`src/rtl/request_encoder_pkg.sv`:
```
// Shared types and helpers for the request encoder and its round-robin selector.
package request_encoder_pkg;

    localparam int unsigned N_LINES_DEF = 4;

    typedef enum logic {
        IDLE    = 1'b0,
        PRESENT = 1'b1
    } state_t;

    // Ceiling log2, used to size the encoded address.
    function automatic int unsigned clog2(input int unsigned v);
        int unsigned r;
        r = 0;
        while ((32'd1 << r) < v) begin
            r = r + 1;
        end
        return r;
    endfunction

endpackage

```
`src/rtl/request_encoder_if.sv`:
```
// Request/address handshake bundle between event sources, encoder and address consumer.
interface request_encoder_if
    import request_encoder_pkg::*;
#(
    parameter int unsigned N_LINES = N_LINES_DEF
);
    localparam int unsigned ADDR_W = clog2(N_LINES);

    logic               enable;
    logic [N_LINES-1:0] req;
    logic               out_ready;
    logic               collision_clr;
    logic [ADDR_W-1:0]  address;
    logic               valid;
    logic [N_LINES-1:0] pending;
    logic [N_LINES-1:0] collision;

    modport master (
        output enable, req, out_ready, collision_clr,
        input  address, valid, pending, collision
    );

    modport slave (
        input  enable, req, out_ready, collision_clr,
        output address, valid, pending, collision
    );

endinterface

```
`src/rtl/request_encoder_rr_priority_select.sv`:
```
// Round-robin priority search: first set bit of pending at or above pointer, wrapping.
module rr_priority_select
    import request_encoder_pkg::*;
#(
    parameter int unsigned N_LINES = N_LINES_DEF,
    parameter int unsigned ADDR_W  = clog2(N_LINES)
) (
    input  logic [N_LINES-1:0] pending,
    input  logic [ADDR_W-1:0]  pointer,
    output logic [ADDR_W-1:0]  index,
    output logic               found
);

    logic [ADDR_W-1:0] idx;

    // Index arithmetic wraps naturally because N_LINES is a power of two.
    always_comb begin
        index = '0;
        found = 1'b0;
        idx   = '0;
        for (int unsigned k = 0; k < N_LINES; k++) begin
            idx = pointer + ADDR_W'(k);
            if (!found && pending[idx]) begin
                index = idx;
                found = 1'b1;
            end
        end
    end

endmodule

```
`src/rtl/request_encoder.sv`:
```
// Captures one-hot request lines into a sticky pending set and presents them one at a
// time as a binary address, round-robin, over a valid/ready handshake.
module request_encoder
    import request_encoder_pkg::*;
#(
    parameter int unsigned N_LINES = N_LINES_DEF
) (
    input logic             clk,
    input logic             reset_n,
    request_encoder_if.slave bus
);

    localparam int unsigned ADDR_W = clog2(N_LINES);

    state_t             state_q, state_d;
    logic [ADDR_W-1:0]  addr_q, addr_d;
    logic [ADDR_W-1:0]  ptr_q, ptr_d;
    logic               valid_q, valid_d;
    logic [N_LINES-1:0] pend_q, pend_d;
    logic [N_LINES-1:0] coll_q, coll_d;

    logic               handshake;
    logic [N_LINES-1:0] grant;
    logic [N_LINES-1:0] captured;
    logic [N_LINES-1:0] sel_pending;
    logic [ADDR_W-1:0]  sel_ptr;
    logic [ADDR_W-1:0]  sel_index;
    logic               sel_found;

    assign handshake = (state_q == PRESENT) && bus.out_ready;
    assign captured  = bus.enable ? bus.req : '0;

    always_comb begin
        grant = '0;
        if (handshake) begin
            grant[addr_q] = 1'b1;
        end
    end

    // While presenting, look ahead past the current grant; while idle, search from the pointer.
    assign sel_pending = (state_q == PRESENT) ? (pend_q & ~grant) : pend_q;
    assign sel_ptr     = (state_q == PRESENT) ? (addr_q + ADDR_W'(1)) : ptr_q;

    rr_priority_select #(
        .N_LINES (N_LINES),
        .ADDR_W  (ADDR_W)
    ) u_select (
        .pending (sel_pending),
        .pointer (sel_ptr),
        .index   (sel_index),
        .found   (sel_found)
    );

    always_ff @(posedge clk or negedge reset_n) begin
        if (!reset_n) begin
            state_q <= IDLE;
        end else begin
            state_q <= state_d;
        end
    end

    always_comb begin
        state_d = state_q;
        case (state_q)
            IDLE:    if (|pend_q) state_d = PRESENT;
            PRESENT: if (handshake && !sel_found) state_d = IDLE;
            default: state_d = IDLE;
        endcase
    end

    // A request landing on the line being granted is a fresh event, not a collision.
    always_comb begin
        addr_d  = addr_q;
        ptr_d   = ptr_q;
        pend_d  = (pend_q & ~grant) | captured;
        coll_d  = (bus.collision_clr ? '0 : coll_q) | (captured & pend_q & ~grant);
        valid_d = (state_d == PRESENT);
        if (state_q == IDLE && (|pend_q)) begin
            addr_d = sel_index;
        end
        if (handshake) begin
            ptr_d = addr_q + ADDR_W'(1);
            if (sel_found) begin
                addr_d = sel_index;
            end
        end
    end

    always_ff @(posedge clk or negedge reset_n) begin
        if (!reset_n) begin
            addr_q  <= '0;
            ptr_q   <= '0;
            valid_q <= 1'b0;
            pend_q  <= '0;
            coll_q  <= '0;
        end else begin
            addr_q  <= addr_d;
            ptr_q   <= ptr_d;
            valid_q <= valid_d;
            pend_q  <= pend_d;
            coll_q  <= coll_d;
        end
    end

    assign bus.address   = addr_q;
    assign bus.valid     = valid_q;
    assign bus.pending   = pend_q;
    assign bus.collision = coll_q;

endmodule

```
`src/flat_wrapper.sv`:
```
// flat-port wrapper written by rule: the top's interface ports become plain ports
module request_encoder_flat import request_encoder_pkg::*;
#(
    parameter int unsigned N_LINES = N_LINES_DEF
)
  (clk, reset_n, bus_enable, bus_req, bus_out_ready, bus_collision_clr, bus_address, bus_valid, bus_pending, bus_collision);
  request_encoder_if #(.N_LINES(N_LINES)) bus_i ();
  input logic clk;
  input logic reset_n;
  input wire logic [$bits(bus_i.enable)-1:0] bus_enable;
  input wire logic [$bits(bus_i.req)-1:0] bus_req;
  input wire logic [$bits(bus_i.out_ready)-1:0] bus_out_ready;
  input wire logic [$bits(bus_i.collision_clr)-1:0] bus_collision_clr;
  output wire logic [$bits(bus_i.address)-1:0] bus_address;
  output wire logic [$bits(bus_i.valid)-1:0] bus_valid;
  output wire logic [$bits(bus_i.pending)-1:0] bus_pending;
  output wire logic [$bits(bus_i.collision)-1:0] bus_collision;
  assign bus_i.enable = bus_enable;
  assign bus_i.req = bus_req;
  assign bus_i.out_ready = bus_out_ready;
  assign bus_i.collision_clr = bus_collision_clr;
  assign bus_address = bus_i.address;
  assign bus_valid = bus_i.valid;
  assign bus_pending = bus_i.pending;
  assign bus_collision = bus_i.collision;
  request_encoder #(.N_LINES(N_LINES)) u_core (.clk(clk), .reset_n(reset_n), .bus(bus_i));
endmodule
```
`config.mk`:
```
export PLATFORM = ihp-sg13g2
export DESIGN_NAME = request_encoder_flat
export DESIGN_NICKNAME = d
export VERILOG_FILES = /design/src/rtl/request_encoder_pkg.sv /design/src/rtl/request_encoder_if.sv /design/src/rtl/request_encoder_rr_priority_select.sv /design/src/rtl/request_encoder.sv /design/src/flat_wrapper.sv
export SDC_FILE = /design/constraint.sdc
export NUM_CORES = 1
export LEC_CHECK = 0
export BUFFER_PORTS_ARGS = -buffer_cell sg13g2_buf_4
export CAP_MARGIN = 20
export CORE_AREA = 20 20 83 86
export DETAILED_ROUTE_END_ITERATION = 7
export DIE_AREA = 0 0 103 106
export RECOVER_POWER = 100
export SYNTH_ARGS = -nofsm -noshare
export SYNTH_HDL_FRONTEND = slang
export SYNTH_SLANG_ARGS = --single-unit
```
`constraint.sdc`:
```
create_clock -name clk -period 1.85 [get_ports clk]
set_input_delay 0.37 -clock clk [delete_from_list [all_inputs] [get_ports clk]]
set_output_delay 0.37 -clock clk [all_outputs]
set_load 0.005 [all_outputs]
```
==> results of run 1 <==
-- report_power, final --
part | switching (W) | total, W | internal, W
combinational | 0.000233 | 0.000488 | 0.000255
sequential | 0.0000895 | 0.000606 | 0.000516
clock | 0.0000554 | 0.0000897 | 0.0000342
total | 0.000378 | 0.00118 | 0.000805
-- cell type report --
cell class / instances / area [sq um]
Clock buffer: 3 / 27.2
Clock inverter: 1 / 5.44
Fill cell: 241 / 1990
Inverter: 4 / 21.8
Multi-Input combinational cell: 78 / 769
Sequential cell: 13 / 637
Timing Repair Buffer: 26 / 319
-- metrics by stage --
stage | hold slack (ns) | area [sq um]
after floorplan | 0.274 | 1490
after global placement | 0.284 | 1760
after detailed placement | 0.289 | 1760
after CTS | 0.311 | 1790
after global routing | 0.315 | 1780
final | 0.306 | 1780
-- cells in the mapped netlist, types with 3 or more instances --
cell	n
o21ai_1	20
dfrbpq_1	13
nand2_1	11
a21oi_1	7
nand2b_1	7
inv_1	4
mux2_1	4
nand3_1	4
nor2b_1	4
or2_1	4
nand3b_1	3
-- layer usage --
layer	part of all wire, %	vias up
Metal4	1.9	2
Metal2	50	330
Metal3	48	10
Metal1	-	401
Metal5	0.067	-
-- worst min-delay path: cells and delay by family (launching register included) --
family | cells | cell delay [ns]
and+or+nand+nor | 1 | 0.04
AOI/OAI and AO/OA | 1 | 0.04
DFF | 1 | 0.20
-- kinds of logic (layout without fill, tap and decap cells) --
logic type             after synthesis  in the layout
multiplexers                         4              4
buffers and inverters                8             34
XOR/XNOR                             1              1
flip-flops                          13             13
AO/OA/AOI/OAI                       30             30
AND/OR/NAND/NOR                     43             43
-- flip-flops by register name (all words and copies together) (netlist names) --
signal	count
u_core.bus.address	2
u_core.bus.collision	4
u_core.bus.pending	4
u_core.ptr_q	2
u_core.state_q	1
-- worst max path at each step --
stage                       endpoint  depth (start not counted)  slack [ns]             startpoint
6_report       u_core.bus.address[1]                          6        0.63  u_core.bus.address[1]
5_1_grt        u_core.bus.address[1]                          6        0.56  u_core.bus.address[0]
4_1_cts        u_core.bus.address[1]                          6        0.64  u_core.bus.address[0]
3_5_place_dp   u_core.bus.address[1]                          6        0.59          bus_out_ready
3_3_place_gp   u_core.bus.address[1]                          6        0.62          bus_out_ready
2_1_floorplan  u_core.bus.address[1]                          5        0.79          bus_out_ready
==> flow_summary.toml, run 1 <==
[clocking]
cts_resized = 0
cts_buffer_depth = 2
path_clk_slew_ns = 0.07
cts_tree = "built"
postCtsHoldBufs = 0
clkSinkCount = 13
cts_root_buffer = "buf_2"
htree_levels = 1
clk_latency_ns = 0.17
cts-buffers-inserted = 3
postCtsSetupBuffers = 0

[setup_path]
max_stage_delay_ns = 0.28
r2r_cells = 6
regToRegSetupSlack_ns = 0.63
reg2reg_to = "u_core.bus.address[1]"
critPathBufInv = 1
crit_type = "reg2reg"
required_ns = 1.90
crit_path_top_delay_cell = "dfrbpq_1"
arrival_ns = 1.26
crit_family = "simple AND/OR/NAND/NOR gates"
crit_chain = "buf_1, nand3b_1, and3_2, o21ai_1, nand4_1, a22oi_1"
path_max_fanout = 8
start_kind = "register"
r2r-start = "u_core.bus.address[1]"
endpoint_kind = "register"

[cells_and_area]
fin_nets = 135
area_delta_synth_final_pct = 19.8
final_core_util_pct = 47.2
drive_gt1_share_pct = 12.0
final_common_cell = "o21ai_1"
stdcell_count = 125
layout_common_cells = "20 x o21ai_1, 13 x dfrbpq_1, 11 x nand2_1, 11 x dlygate4sd2_1, 8 x buf_1"
diodes = 0

[global_routing]
gr-max-usage-layer = "Metal2"
track_usage_pct = 4.07
grt.overflow.total = 0
antenna_found_initial = 0
grt_pass1_vias = 802
grt_start_max_net_pins = 9
grt_util_metal2_pct = 9.89
grt_pass1_wl_um = 4890
grt_util_metal3_pct = 6.85
grtUsagemetal4_pct = 0

[sta]
drv_fanout = 0
rsz0062_at_grt = "false"
worstMarginPinSlew_ns = 0.218
max_freq_mhz = 823
min_period_ns = 1.22
relSlewSlack_pct = 91.3
finalWorstSetupSlack_ns = 0.635
finalClockSkew_ns = 0.00143
tns_ns = 0
timing.final.crit_share_pct = 65.7
setup_viol = 0
hold_violations = 0
slew_violations = 0

[place]
gp_congestion = 0.525
dp_cells = 121
hpwl_um = 2290
place.port_buffers = 19
preCtsSetupSlack_ns = 0.588

[detailed_routing]
drt_iter0_drc = 53
drt_wl_total_um = 2960
via_per_inst = 5.94
wl_metal2_um = 1470
wl_metal3_um = 1440
drc_errors = 0
post_drt_wl_per_cell_um = 23.7
vias = 743
postRouteAntennaNets = 0
dr_wl_metal4_um = 57
first_pass_iters = 4

[run_status]
outcome = "completed"

[pwr]
power.leakage_nw = 131
ir_drop_v = 0.00605
fin_total_pwr_w = 0.00118
powerDensity_nw_per_um2 = 665

[yosys]
yosys.area_share.simple_pct = 27.0
yosysSeqAreaShare_pct = 42.9
synth_xor_area_share_pct = 0.977
synth-warning-count = 1
synth.top_cell.area_share_pct = 42.9
synth.area.top_cells = "dfrbpq_1 43%, o21ai_1 12%, nand2_1 5.4%"
yosysTopAreaCell = "dfrbpq_1"
synth_flop_cell = "dfrbpq_1"
synth_nets = 108
synth_comb_area_leader = "simple AND/OR/NAND/NOR gates"
synth.ff_latch_count = 13
synth-compound-area-share_pct = 19.0
avgSynthCellArea_sq_um = 15.0
ys_types = 27
syn_inst = 99
synth_mux_area_share_pct = 4.88
synth_area_sq_um = 1490

[floorplanning]
io_pins = 20
initial_core_util_pct = 39.4
fp.dieArea_sq_um = 10900
n_tap_cell = 0
die_x_um = 103
die_y_um = 106
core_sq_um = 3770
rows = 16

[min_path]
holdPathEnd = "u_core.bus.collision[1]"
holdPathStages = 2
hold_class = "reg2reg"
hold_start = "u_core.bus.collision[1]"

[job]
maxCapViolations = 0
Note: power is estimated with default switching activity, not from simulation.
==> inputs of run 2 (changes only) <==
- ABC_AREA: default -> 1
- PLACE_DENSITY: default -> 0.65
- clock period: 1.85 -> 1.15 ns (I/O delays scaled with it)
==> run 2 against run 1 <==
The flow now finishes with violations (setup timing). Clock skew is 0.0024 ns higher. Cell area is 30% higher. Non-clock buffer count is 31 higher. Register-to-register slack worse by 0.73 ns. Critical path type unchanged. Global-route usage is 0.91 points higher. Die area stayed put. Synthesized cell count is 35% higher. Hold slack worse by 0.083 ns.
==> flow_summary.toml, run 2 <==
[run_status]
outcome = "finished, violations left"
violations = "setup timing"

[setup_path]
start_kind = "register"
required_ns = 1.21
crit_family = "simple AND/OR/NAND/NOR gates"
crit_start = "u_core.bus.address[0]"
endpoint_kind = "register"
path_max_fanout = 6
critPathBufInv = 2
max_stage_delay_ns = 0.26
r2r-start = "u_core.bus.address[0]"
crit_path_top_delay_cell = "dfrbpq_2"
crit_type = "reg2reg"
arrival_ns = 1.30
crit_chain = "nand2_2, o21ai_1, buf_2, buf_1, nand3_1, nand2_2, nand2_1, nand2_1, nand2_2, nand3_1, nand2_1, a21oi_2"

[sta]
rsz0062_at_grt = "true"
relSlewSlack_pct = 90.4
min_period_ns = 1.24
holdWs_ns = 0.223
setup_viol = 3
finalClockSkew_ns = 0.00381
finalWorstSetupSlack_ns = -0.0949
hold_violations = 0
worstMarginPinSlew_ns = 0.241
timing.final.crit_share_pct = 108
tns_ns = -0.255
max_freq_mhz = 803
drv_fanout = 0
slew_violations = 0

[detailed_routing]
post_drt_wl_per_cell_um = 19.3
via_per_inst = 5.24
drt_iter0_drc = 58
first_pass_iters = 4
dr_wl_metal4_um = 62
wl_metal2_um = 2100
postRouteAntennaNets = 0
drc_errors = 0
vias = 1017
drt_wl_total_um = 3750
wl_metal3_um = 1590

[yosys]
synth_nets = 143
synth_flop_cell = "dfrbpq_1"
yosysMostFrequentCell = "nand2_1"
syn_inst = 134
avgSynthCellArea_sq_um = 12.7
yosysTopAreaCell = "dfrbpq_1"
yosysSeqAreaShare_pct = 37.5
ys_types = 18
synth-warning-count = 1
synth.area.top_cells = "dfrbpq_1 38%, nand2_1 16%, nand2_2 8.3%"
synth.top_cell.area_share_pct = 37.5
synthTopCellsByCount = "37 x nand2_1, 14 x o21ai_1, 13 x dfrbpq_1, 13 x nand2_2, 13 x nand3_1"
synth_area_sq_um = 1700
synth.ff_latch_count = 13

[cells_and_area]
layout_common_cells = "34 x buf_1, 28 x nand2_1, 22 x nand2_2"
n_fill_cell = 221
final_common_cell = "buf_1"
stdcell_count = 194
fin_nets = 204
regArea_sq_um = 642
drive_gt1_share_pct = 29.9
final_core_util_pct = 61.5
area_delta_synth_final_pct = 36.8
diodes = 0
multi_input_area_sq_um = 998

[floorplanning]
initial_core_util_pct = 45.0
core_sq_um = 3770
rows = 16
fp.dieArea_sq_um = 10900
die_y_um = 106
io_pins = 20
n_tap_cell = 0
die_x_um = 103

[place]
hpwl_um = 3080
dp_cells = 183
place.port_buffers = 19
gp_congestion = 0.515

[global_routing]
track_usage_pct = 4.98
grt_start_max_net_pins = 9
antenna_found_initial = 0
grt_pass1_wl_um = 6000
grt_pass1_vias = 985
grt.overflow.total = 0

[clocking]
cts_buffer_depth = 2
clk_latency_ns = 0.17
postCtsHoldBufs = 0
path_clk_slew_ns = 0.08
cts-buffers-inserted = 3
htree_levels = 1
cts_tree = "built"
cts_root_buffer = "buf_2"
clkSinkCount = 13

[job]
maxCapViolations = 0

[min_path]
hold_start = "bus_collision_clr"
hold_class = "in2reg"
-- run 2: final cells by class --
type                       instances  area share [%]
clock buffer                       3            1.17
inverter                          14            3.44
timing repair buffer              57            24.5
clock inverter                     1           0.235
sequential                        13            27.7
multi-input combinational        106            43.0
-- run 2: stage by stage --
step | worst slack, ns | cell area (sq um)
floorplan | 0.0203 | 1700
global placement | -0.0737 | 2180
detailed placement | -0.108 | 2180
CTS | -0.0569 | 2280
global route | -0.185 | 2320
finish | -0.0949 | 2320
-- run 2: layer usage --
| metal | global-route usage (%) | part of all wire, % | vias up |
|---|---|---|---|
| Metal1 | - | - | 562 |
| Metal5 | 0 | 0 | - |
| Metal3 | 7.18 | 42 | 14 |
| Metal2 | 13.7 | 56 | 441 |
| Metal4 | 0 | 1.7 | 0 |
-- run 2: final timing paths --
path,endpoint,cells past startpoint,slack (ns)
min,u_core.bus.collision[3],2,0.22
max reg2reg,u_core.bus.address[0],12,-0.09
max in group asynchronous,u_core.bus.collision[2],2,0.50
min reg2reg,u_core.bus.collision[1],2,0.30
min in group asynchronous,u_core.bus.collision[0],1,0.34
max,u_core.bus.address[0],12,-0.09
-- run 2: cell families after synthesis --
| group | Yosys count | synth area share (%) |
|---|---|---|
| XOR/XNOR | 1 | 0.856 |
| buffers and inverters | 15 | 6.10 |
| flip-flops | 13 | 37.5 |
| AO/OA/AOI/OAI | 23 | 13.5 |
| AND/OR/NAND/NOR | 82 | 42.0 |
-- run 2: repair_timing --
| action | in CTS | in global routing |
|---|---|---|
| resized for setup | 12 | 5 |
| endpoints found under the setup margin | 3 | 3 |
| pin swaps | 11 | 2 |
| gates cloned | 0 | 0 |
| setup buffers | 3 | 4 |
Power of run 2 is left out: the tool's default activity adds up to more than one toggle a clock period on the data nets, which glitch-free logic cannot reach.
==> inputs of run 3 (changes only) <==
- SKIP_LAST_GASP: default -> 1
==> run 3 against run 2 <==
Global-route usage unchanged. Utilization unchanged. Critical endpoint unchanged. Setup slack unchanged. Hold slack unchanged. First-iteration DRC count unchanged. Sequential share of layout area unchanged. Largest cell class unchanged. The run still ends with setup timing unresolved.
==> flow_summary.toml, run 3 (synthesized netlist as in run 2, its figures left out) <==
[clocking]
cts_tree = "built"
cts_buffer_depth = 2
path_clk_slew_ns = 0.08
clkSinkCount = 13
postCtsHoldBufs = 0
cts-buffers-inserted = 3
clk_latency_ns = 0.17
htree_levels = 1
cts_root_buffer = "buf_2"

[sta]
drv_fanout = 0
min_period_ns = 1.24
worstMarginPinSlew_ns = 0.241
finalClockSkew_ns = 0.00381
timing.final.crit_share_pct = 108
hold_violations = 0
finalWorstSetupSlack_ns = -0.0949
slew_violations = 0
holdWs_ns = 0.223
rsz0062_at_grt = "true"
relSlewSlack_pct = 90.4
max_freq_mhz = 803
setup_viol = 3

[setup_path]
cp-endpoint = "u_core.bus.address[0]"
crit_start = "u_core.bus.address[0]"
crit_path_top_delay_cell = "dfrbpq_2"
crit_type = "reg2reg"
endpoint_kind = "register"
start_kind = "register"
crit_chain = "nand2_2, o21ai_1, buf_2, buf_1, nand3_1, nand2_2, nand2_1, nand2_1, nand2_2, nand3_1, nand2_1, a21oi_2"
r2r-start = "u_core.bus.address[0]"
crit_cells = 12
required_ns = 1.21
path_max_fanout = 6
reg2reg_to = "u_core.bus.address[0]"
arrival_ns = 1.30
max_stage_delay_ns = 0.26
regToRegSetupSlack_ns = -0.09
r2r_cells = 12
critPathBufInv = 2
crit_family = "simple AND/OR/NAND/NOR gates"

[cells_and_area]
diodes = 0
drive_gt1_share_pct = 29.9
area_delta_synth_final_pct = 36.8
fin_nets = 204
final_common_cell = "buf_1"
layout_common_cells = "34 x buf_1, 28 x nand2_1, 22 x nand2_2"
stdcell_count = 194

[global_routing]
grt_pass1_vias = 985
grt_start_max_net_pins = 9
grt_pass1_wl_um = 6000
gr-max-usage-layer = "Metal2"
grt_util_metal2_pct = 13.7
grt_util_metal3_pct = 7.18
track_usage_pct = 4.98
grt.overflow.total = 0
grtUsagemetal4_pct = 0
antenna_found_initial = 0

[detailed_routing]
wl_metal3_um = 1590
first_pass_iters = 4
wl_metal2_um = 2100
vias = 1017
dr_wl_metal4_um = 62
drt_wl_total_um = 3750
via_per_inst = 5.24
drc_errors = 0
post_drt_wl_per_cell_um = 19.3
drt_iter0_drc = 58
postRouteAntennaNets = 0

[floorplanning]
die_y_um = 106
initial_core_util_pct = 45.0
rows = 16
fp.dieArea_sq_um = 10900
io_pins = 20
die_x_um = 103
core_sq_um = 3770
n_tap_cell = 0

[place]
dp_cells = 183
hpwl_um = 3080
place.port_buffers = 19
preCtsSetupSlack_ns = -0.108
gp_congestion = 0.515

[job]
maxCapViolations = 0

[run_status]
outcome = "finished, violations left"
violations = "setup timing"

[min_path]
hold_class = "in2reg"
run 3: stage by stage:
step | utilization (%) | cell area, sq um | setup TNS (ns)
floorplan | - | 1700 | 0
global placement | 57.7 | 2180 | -0.200
detailed placement | 57.7 | 2180 | -0.282
CTS | 60.4 | 2280 | -0.157
global route | 61.5 | 2320 | -0.535
finish | 61.5 | 2320 | -0.255
run 3: worst min-delay path by stage:
stage                                       start                      end  slack, ns  depth (start not counted)
after floorplan                   u_core.ptr_q[1]          u_core.ptr_q[1]       0.28                          2
after global placement    u_core.bus.collision[3]  u_core.bus.collision[3]       0.28                          2
after detailed placement  u_core.bus.collision[1]  u_core.bus.collision[1]       0.29                          2
after CTS                       bus_collision_clr  u_core.bus.collision[3]       0.22                          2
after global routing            bus_collision_clr  u_core.bus.collision[1]       0.22                          2
final                           bus_collision_clr  u_core.bus.collision[3]       0.22                          2
run 3: metal layers:
metal   share of wire, %  vias up
Metal1                 -      562
Metal2                56      441
Metal3                42       14
Metal4               1.7        0
Metal5                 0        -
run 3: what timing repair did:
action,in CTS,in global routing
setup endpoints to repair,3,3
setup buffers,3,4
resized for setup,12,5
pin swaps,11,2
run 3: worst reg2reg max path: cells and delay by family (launching register included):
family                 cells  stage delay (ns)
buffers and inverters      2             0.20
and+or+nand+nor            8             0.51
DFF                        1             0.26
AOI/OAI and AO/OA          2             0.15
run 3: layout make-up:
| class | count | area, sq um |
|---|---|---|
| repair buffers | 57 | 568 |
| clock inverters | 1 | 5.44 |
| flip-flops and latches | 13 | 642 |
| clock buffers | 3 | 27.2 |
| inverters | 14 | 79.8 |
| multi-input cells | 106 | 998 |
| fillers | 221 | 1450 |
Power of run 3 is left out for the same reason.
